### src/rtl/ipml_reg_fifo_ser_tx_pkg.sv
// Shared definitions for the register-FIFO width serializer family.
// Default geometry and the constant log2 helper used to size beat counters.
package ipml_reg_fifo_ser_tx_pkg;

  localparam int DEF_W = 8;
  localparam int DEF_N = 4;

  // Ceiling log2, usable in parameter/localparam expressions.
  function automatic int clog2(input int value);
    int r;
    r = 0;
    for (int v = value - 1; v > 0; v = v >> 1) begin
      r++;
    end
    return r;
  endfunction

endpackage

### src/rtl/ipml_reg_fifo_ser_beat_cnt.sv
// Modulo-N beat counter: clr wins over inc, inc wraps N-1 -> 0.
// Shared between the serializer and the matching deserializer.
module ipml_reg_fifo_ser_beat_cnt
  import ipml_reg_fifo_ser_tx_pkg::*;
#(
  parameter  int N     = DEF_N,
  localparam int CNT_W = clog2(N)
) (
  input  logic             clk,
  input  logic             rst,
  input  logic             inc,
  input  logic             clr,
  output logic [CNT_W-1:0] cnt,
  output logic             is_last
);

  assign is_last = (cnt == CNT_W'(N - 1));

  // NOTE: registers use non-blocking assignments so every flop samples
  // the pre-edge values, independent of process evaluation order.
  always_ff @(posedge clk) begin
    if (rst) begin
      cnt <= '0;
    end else if (clr) begin
      cnt <= '0;
    end else if (inc) begin
      cnt <= is_last ? '0 : cnt + 1'b1;
    end
  end

endmodule

### src/rtl/ipml_reg_fifo_ser_tx.sv
// Wide-to-narrow valid/ready serializer: one W*N word out as N beats of W bits.
// Define IPML_REG_FIFO_SER_TX_MSB_FIRST_EN to send the most significant beat first.
module ipml_reg_fifo_ser_tx
  import ipml_reg_fifo_ser_tx_pkg::*;
#(
  parameter  int W     = DEF_W,
  parameter  int N     = DEF_N,
  localparam int CNT_W = clog2(N),
  localparam int DW    = W * N
) (
  input  logic          clk,
  input  logic          rst,
  input  logic          data_in_valid,
  input  logic [DW-1:0] data_in,
  output logic          data_in_ready,
  input  logic          data_out_ready,
  output logic [W-1:0]  data_out,
  output logic          data_out_valid,
  output logic          data_out_last
);

  logic [DW-1:0]    hold;
  logic             busy;
  logic [CNT_W-1:0] cnt;
  logic [CNT_W-1:0] sel;
  logic             is_last;
  logic             wr;
  logic             rd;

  assign rd             = busy & data_out_ready;
  // Accepting on the final beat keeps the stream gapless between words.
  assign data_in_ready  = ~busy | (rd & is_last);
  assign wr             = data_in_valid & data_in_ready;
  assign data_out_valid = busy;
  assign data_out_last  = busy & is_last;

  // NOTE: hold is a data register, yet it is reset so data_out reads zero
  // after reset instead of stale contents.
  always_ff @(posedge clk) begin
    if (rst) begin
      hold <= '0;
      busy <= 1'b0;
    end else if (wr) begin
      hold <= data_in;
      busy <= 1'b1;
    end else if (rd && is_last) begin
      busy <= 1'b0;
    end
  end

  // A load always restarts at beat 0; otherwise each accepted beat advances.
  ipml_reg_fifo_ser_beat_cnt #(
    .N (N)
  ) u_beat_cnt (
    .clk     (clk),
    .rst     (rst),
    .inc     (rd),
    .clr     (wr),
    .cnt     (cnt),
    .is_last (is_last)
  );

  // NOTE: combinational outputs get a default before any conditional code,
  // so no path can leave them unassigned and infer a latch.
  always_comb begin
    sel      = cnt;
    data_out = '0;
`ifdef IPML_REG_FIFO_SER_TX_MSB_FIRST_EN
    sel      = CNT_W'(N - 1) - cnt;
`else
    sel      = cnt;
`endif
    data_out = hold[int'(sel) * W +: W];
  end

endmodule

### config.mk
export PLATFORM = asap7
export DESIGN_NAME = ipml_reg_fifo_ser_tx
export DESIGN_NICKNAME = d
export VERILOG_FILES = /design/src/rtl/ipml_reg_fifo_ser_tx_pkg.sv /design/src/rtl/ipml_reg_fifo_ser_beat_cnt.sv /design/src/rtl/ipml_reg_fifo_ser_tx.sv
export SDC_FILE = /design/constraint.sdc
export NUM_CORES = 1
export LEC_CHECK = 0
export ABC_AREA = 1
export BUFFER_PORTS_ARGS = -buffer_cell BUFx3_ASAP7_75t_R
export CORE_UTILIZATION = 25
export CORNER = BC
export DETAILED_ROUTE_END_ITERATION = 7
export HOLD_SLACK_MARGIN = 8.0
export PLACE_DENSITY = 0.49
export SETUP_SLACK_MARGIN = 20.0
export SLEW_MARGIN = 20
export SYNTH_ARGS = -nofsm -noshare
export SYNTH_HDL_FRONTEND = slang
export SYNTH_SLANG_ARGS = --single-unit
### constraint.sdc
# times in ps, capacitances in fF
create_clock -name clk -period 360 [get_ports clk]
set_input_delay 90 -clock clk [delete_from_list [all_inputs] [get_ports clk]]
set_output_delay 90 -clock clk [all_outputs]
set_load 5 [all_outputs]
==> metrics.csv, run 1 <==
metric,value,unit
dieHeight,12.7,um
reg2reg_from,u_beat_cnt.cnt[0],
globalplace.congestion,0.501,
critPathMaxFanout,11,
yosysUniqueCellTypes,18,
fin_skew,1.73,ps
clock_latency,40,ps
dp_hpwl,466,um
yosysMostFrequentCell,NAND2x1,
regArea,10.2,um^2
maxCapViolCount,0,
status,"finished, final reports clean",
cts_buffer_depth,2,
final_layout_size_suffix_gt1_share,23.2,%
core_area,112,um^2
grt_setup_unrepaired,false,
ys_seq_area_share,35.7,%
drcViolationCount,0,
fp.dieArea,161,um^2
post_drt_via_cell_ratio,5.49,
synth_top_area_share,35.7,%
m3_length,289,um
cts_tree,built,
slew_violations,0,
drtPass1Iterations,4,
initial_core_util,25.5,%
routed_wl,625,um
post_cts_resized,1,
multi_input_area,15.1,um^2
min_period,324,ps
wl_m4,42,um
ir_drop,0.00222,V
clk_pin_slew,16,ps
grt_pass1_wl,989,um
min_to,hold[7],
rr_worst_depth,6,
ys_ff_latch,35,
dr.first_iter.drc_count,26,
area_growth,20.2,%
synth_ff_type,DFFHQNx1,
setup_viol,0,
numCtsBuffers,5,
die_w,12.7,um
hold_path_class,flip-flop to flip-flop,
hold_slack,44.8,ps
syn_area,28.6,um^2
root_buffer,BUFx4,
routedWlPerCell,1.79,um
overflow,0,
fin_nets,307,
pin_count,47,
cp.arrival,234,ps
antenna_cells,0,
timing.final.ws_setup,36.3,ps
ys_warn_count,1,
postSynthCellCount,230,
portBuffers,46,
yosys-top-cells-count,"NAND2x1 (41), INVx1 (38), AOI21x1 (35), DFFHQNx1 (35), OAI21x1 (33)",
holdCritStartpoint,hold[7],
dpl_worst_slack,64.5,ps
hold_buffers,0,
critPathKind,flip-flop to output pin,
hold_violations,0,
cts_htree_levels,2,
clock-sinks,35,
worstMarginPinSlew,111,ps
fill_cells,589,
ff2ff_setup_slack,128,ps
tns,0,ps
wl_m2,267,um
start_kind,flip-flop,
reg2reg_to,hold[0],
max_freq,3090,MHz
grt_max_degree,35,
globalRouteTotalUtil,4.93,%
floorplan.rows,39,
yosys.area.top_type,DFFHQNx1,
synth_fp_nets,266,
power-per-cell-area,9880,nW/um^2
grt_pass1_vias,1944,
cts_setup_buffers,0,
relSlewSlack,65.2,%
route.vias.total,1921,
p_leak,19.7,nW
ant_nets,0,
post-route-period-util,89.9,%
end_kind,output pin,
cp.required,270,ps
ys_async_sr_fraction,0,%
hold_depth,3,
ys_top_cells_by_area,"DFFHQNx1 (36%), AOI21x1 (14%), OAI21x1 (13%)",
syn_area_per_cell,0.124,um^2
==> placed cells by master (no fill, tap or decap) <==
| cell | synthesis | routed |
|---|---|---|
| AND2x2 | 1 | 1 |
| AND3x1 | 1 | 1 |
| AO21x1 | 16 | 16 |
| AOI21x1 | 35 | 35 |
| AOI22x1 | 8 | 8 |
| BUFx2 | 8 | 1 |
| BUFx3 | 0 | 50 |
| BUFx4 | 3 | 5 |
| BUFx4f | 0 | 2 |
| DFFHQNx1 | 35 | 35 |
| INVx1 | 38 | 38 |
| NAND2x1 | 41 | 41 |
| NOR2x1 | 2 | 1 |
| NOR2x2 | 1 | 2 |
| NOR3x1 | 1 | 1 |
| OA21x2 | 1 | 1 |
| OAI21x1 | 33 | 33 |
| XOR2x2 | 1 | 1 |
==> power breakdown <==
part / internal, mW / total (mW) / leakage [nW] / switching, mW
logic: 0.0312 / 0.0800 / 13.4 / 0.0487
registers: 0.156 / 0.160 / 5.70 / 0.00411
clock network: 0.0501 / 0.0992 / 0.598 / 0.0491
==> final cells by class <==
class / instances / area share (%)
tap: 78 / 6.61
inverter: 38 / 4.83
sequential: 35 / 29.7
timing repair buffer: 50 / 12.7
clock buffer: 8 / 2.37
multi-input combinational: 141 / 43.8
==> stage by stage <==
stage | total power [mW] | instance area (um^2) | util, % | instances
final | 0.340 | 34.4 | 30.7 | 350
after global routing | 0.351 | 34.4 | 30.7 | 350
after CTS | 0.344 | 34.4 | 30.7 | 350
after detailed placement | 0.247 | 33.5 | 29.9 | 342
after global placement | 0.247 | 33.5 | 29.9 | 342
after floorplan | 0.225 | 28.6 | - | 230
==> how the worst max path moves through the flow <==
stage	from	end	slack, ps	cells past startpoint
final	u_beat_cnt.cnt[0]	data_out[1]	36	5
after floorplan	data_out_ready	data_in_ready	109	3
after global routing	u_beat_cnt.cnt[0]	data_out[1]	24	5
after CTS	u_beat_cnt.cnt[0]	data_out[1]	35	5
after detailed placement	u_beat_cnt.cnt[0]	data_out[1]	64	5
after global placement	u_beat_cnt.cnt[0]	data_out[5]	70	5
==> metal layers <==
metal,global-route usage (%),share of wire [%],vias to the layer above
M1,-,-,820
M2,10.8,43,999
M3,9.49,46,71
M7,0,0,-
M6,0,0,0
M4,2.10,6.7,31
M5,1.77,4.3,0
==> state kept, by name, summed over array words and instances, names as in the netlist <==
register        flops
hold               32
u_beat_cnt.cnt      2
data_out_valid      1
==> logic make-up (layout without fill, tap and decap cells) <==
family	after synthesis	in the layout	synth area share, %
xor+xnor	1	1	0.561
flops	35	35	35.7
simple gates	47	47	14.8
compound gates	93	93	37.1
buf+inv	54	96	11.9
==> critical path: stages (launching register included) <==
cell and delay, ps:
DFFHQNx1 60, INVx1 47, NOR2x2 37, AOI22x1 22, NAND2x1 8, BUFx3 17
Note: power is estimated with default switching activity, not from simulation.
==> run 2: changes to the inputs <==
- CORE_MARGIN: not set -> 1.5
==> run 2 against run 1 <==
Maximum frequency rose by 0.61%. Sequential cell count stayed put. Sequential power hardly changed. Clock skew up 0.26 ps. Global-route usage decreased by 0.70 points. Via count increased by 0.26%.
==> metrics.csv, run 2 (synthesis results as in run 1) <==
metric,value,unit
slowest_stage,DFFHQNx1,
final_common_cell,BUFx3,
hold_violations,0,
power-per-cell-area,9880,nW/um^2
globalRouteTotalUtil,4.23,%
cp.required,270,ps
critPathMaxFanout,11,
cts_htree_levels,2,
placed_area,33.5,um^2
dp.cells,342,
cp_cell_sequence,INVx1 -> NOR2x2 -> AOI22x1 -> NAND2x1 -> BUFx3,
min_period,322,ps
routedWlPerCell,1.84,um
grt_setup_unrepaired,false,
max_freq,3110,MHz
dpl_worst_slack,64.6,ps
multi_input_area,15.1,um^2
floorplan.rows,39,
final_layout_size_suffix_gt1_share,23.2,%
m3_length,298,um
clk_pin_slew,17,ps
cts_buffer_depth,2,
status,"finished, final reports clean",
grt_pass1_vias,1962,
overflow,0,
setup_viol,0,
regArea,10.2,um^2
root_buffer,BUFx4,
dieHeight,13.7,um
portBuffers,46,
cts_tree,built,
clock_latency,41,ps
wl_m2,274,um
end_kind,output pin,
fin_nets,307,
ir_drop,0.00290,V
fill_cells,570,
drcViolationCount,0,
wl_m4,32,um
slew_violations,0,
cp.arrival,232,ps
hold_buffers,0,
largest_register,hold,
grt_max_degree,35,
p_leak,19.7,nW
critPathKind,flip-flop to output pin,
maxCapViolCount,0,
hold_path_class,flip-flop to flip-flop,
die_w,13.7,um
post-route-period-util,89.4,%
route.vias.total,1926,
timing.final.ws_setup,38.2,ps
largest_reg_flops,32,
numCtsBuffers,5,
ant_nets,0,
post_drt_via_cell_ratio,5.50,
initial_core_util,25.5,%
fp.dieArea,188,um^2
worstPathBufferInverterCount,2,
design_area,34.4,um^2
clock-sinks,35,
layout_common_cells,"BUFx3 (50), NAND2x1 (41), INVx1 (38)",
final_core_util,30.7,%
pin_count,47,
dr.first_iter.drc_count,1,
routed_wl,645,um
globalplace.congestion,0.499,
tns,0,ps
drtPass1Iterations,4,
core_area,112,um^2
fin_cells,350,
antenna_cells,0,
dp_hpwl,490,um
worstMarginPinSlew,122,ps
slowest_delay,60,ps
start_kind,flip-flop,
grt_pass1_wl,1010,um
relSlewSlack,61.8,%
fin_skew,1.99,ps
crit_family,buffers and inverters,
area_growth,20.2,%
[run 2: cell counts in the layout (fill, tap and decap cells not counted)]
No cell type changed its count.
[run 2: power by group]
group	leakage, nW	switching [mW]	internal [mW]
sequential	5.70	0.00414	0.156
clock	0.598	0.0491	0.0501
combinational	13.4	0.0487	0.0313
[run 2: worst paths after layout]
path / start / to / slack, ps / cells after the start
setup / recovery: u_beat_cnt.cnt[0] / data_out[2] / 38 / 5
hold / removal: hold[14] / hold[14] / 45 / 3
setup reg to reg: u_beat_cnt.cnt[0] / hold[15] / 131 / 6
hold reg to reg: hold[14] / hold[14] / 45 / 3
[run 2: per-layer routing]
metal	vias to the layer above	global-route usage, %	part of all wire [%]
M1	820	-	-
M4	36	1.61	5.0
M2	993	8.92	42
M3	77	8.31	46
M5	0	1.82	6.2
M7	-	0	0
M6	0	0	0
[run 2: area by class of cell]
type / count / share of cell area [%]
Timing Repair Buffer: 50 / 12.7
Sequential cell: 35 / 29.7
Inverter: 38 / 4.83
Multi-Input combinational cell: 141 / 43.8
Tap cell: 78 / 6.61
Clock buffer: 8 / 2.37
[run 2: through the flow]
step	hold slack [ps]	total power [mW]
finish	44.6	0.340
global route	46.6	0.350
floorplan	42.8	0.225
detailed placement	44.3	0.247
CTS	44.6	0.344
global placement	44.6	0.247
[run 2: timing repair]
action / 4_1_cts / 5_1_grt
endpoints found under the setup margin: 4 / 0
resized for setup: 1 / 0
setup buffers: 0 / 0
[run 2: worst min-delay path: stages, from the launching register on]
cell and delay (ps):
DFFHQNx1 38, INVx1 7, OAI21x1 5, AOI21x1 7
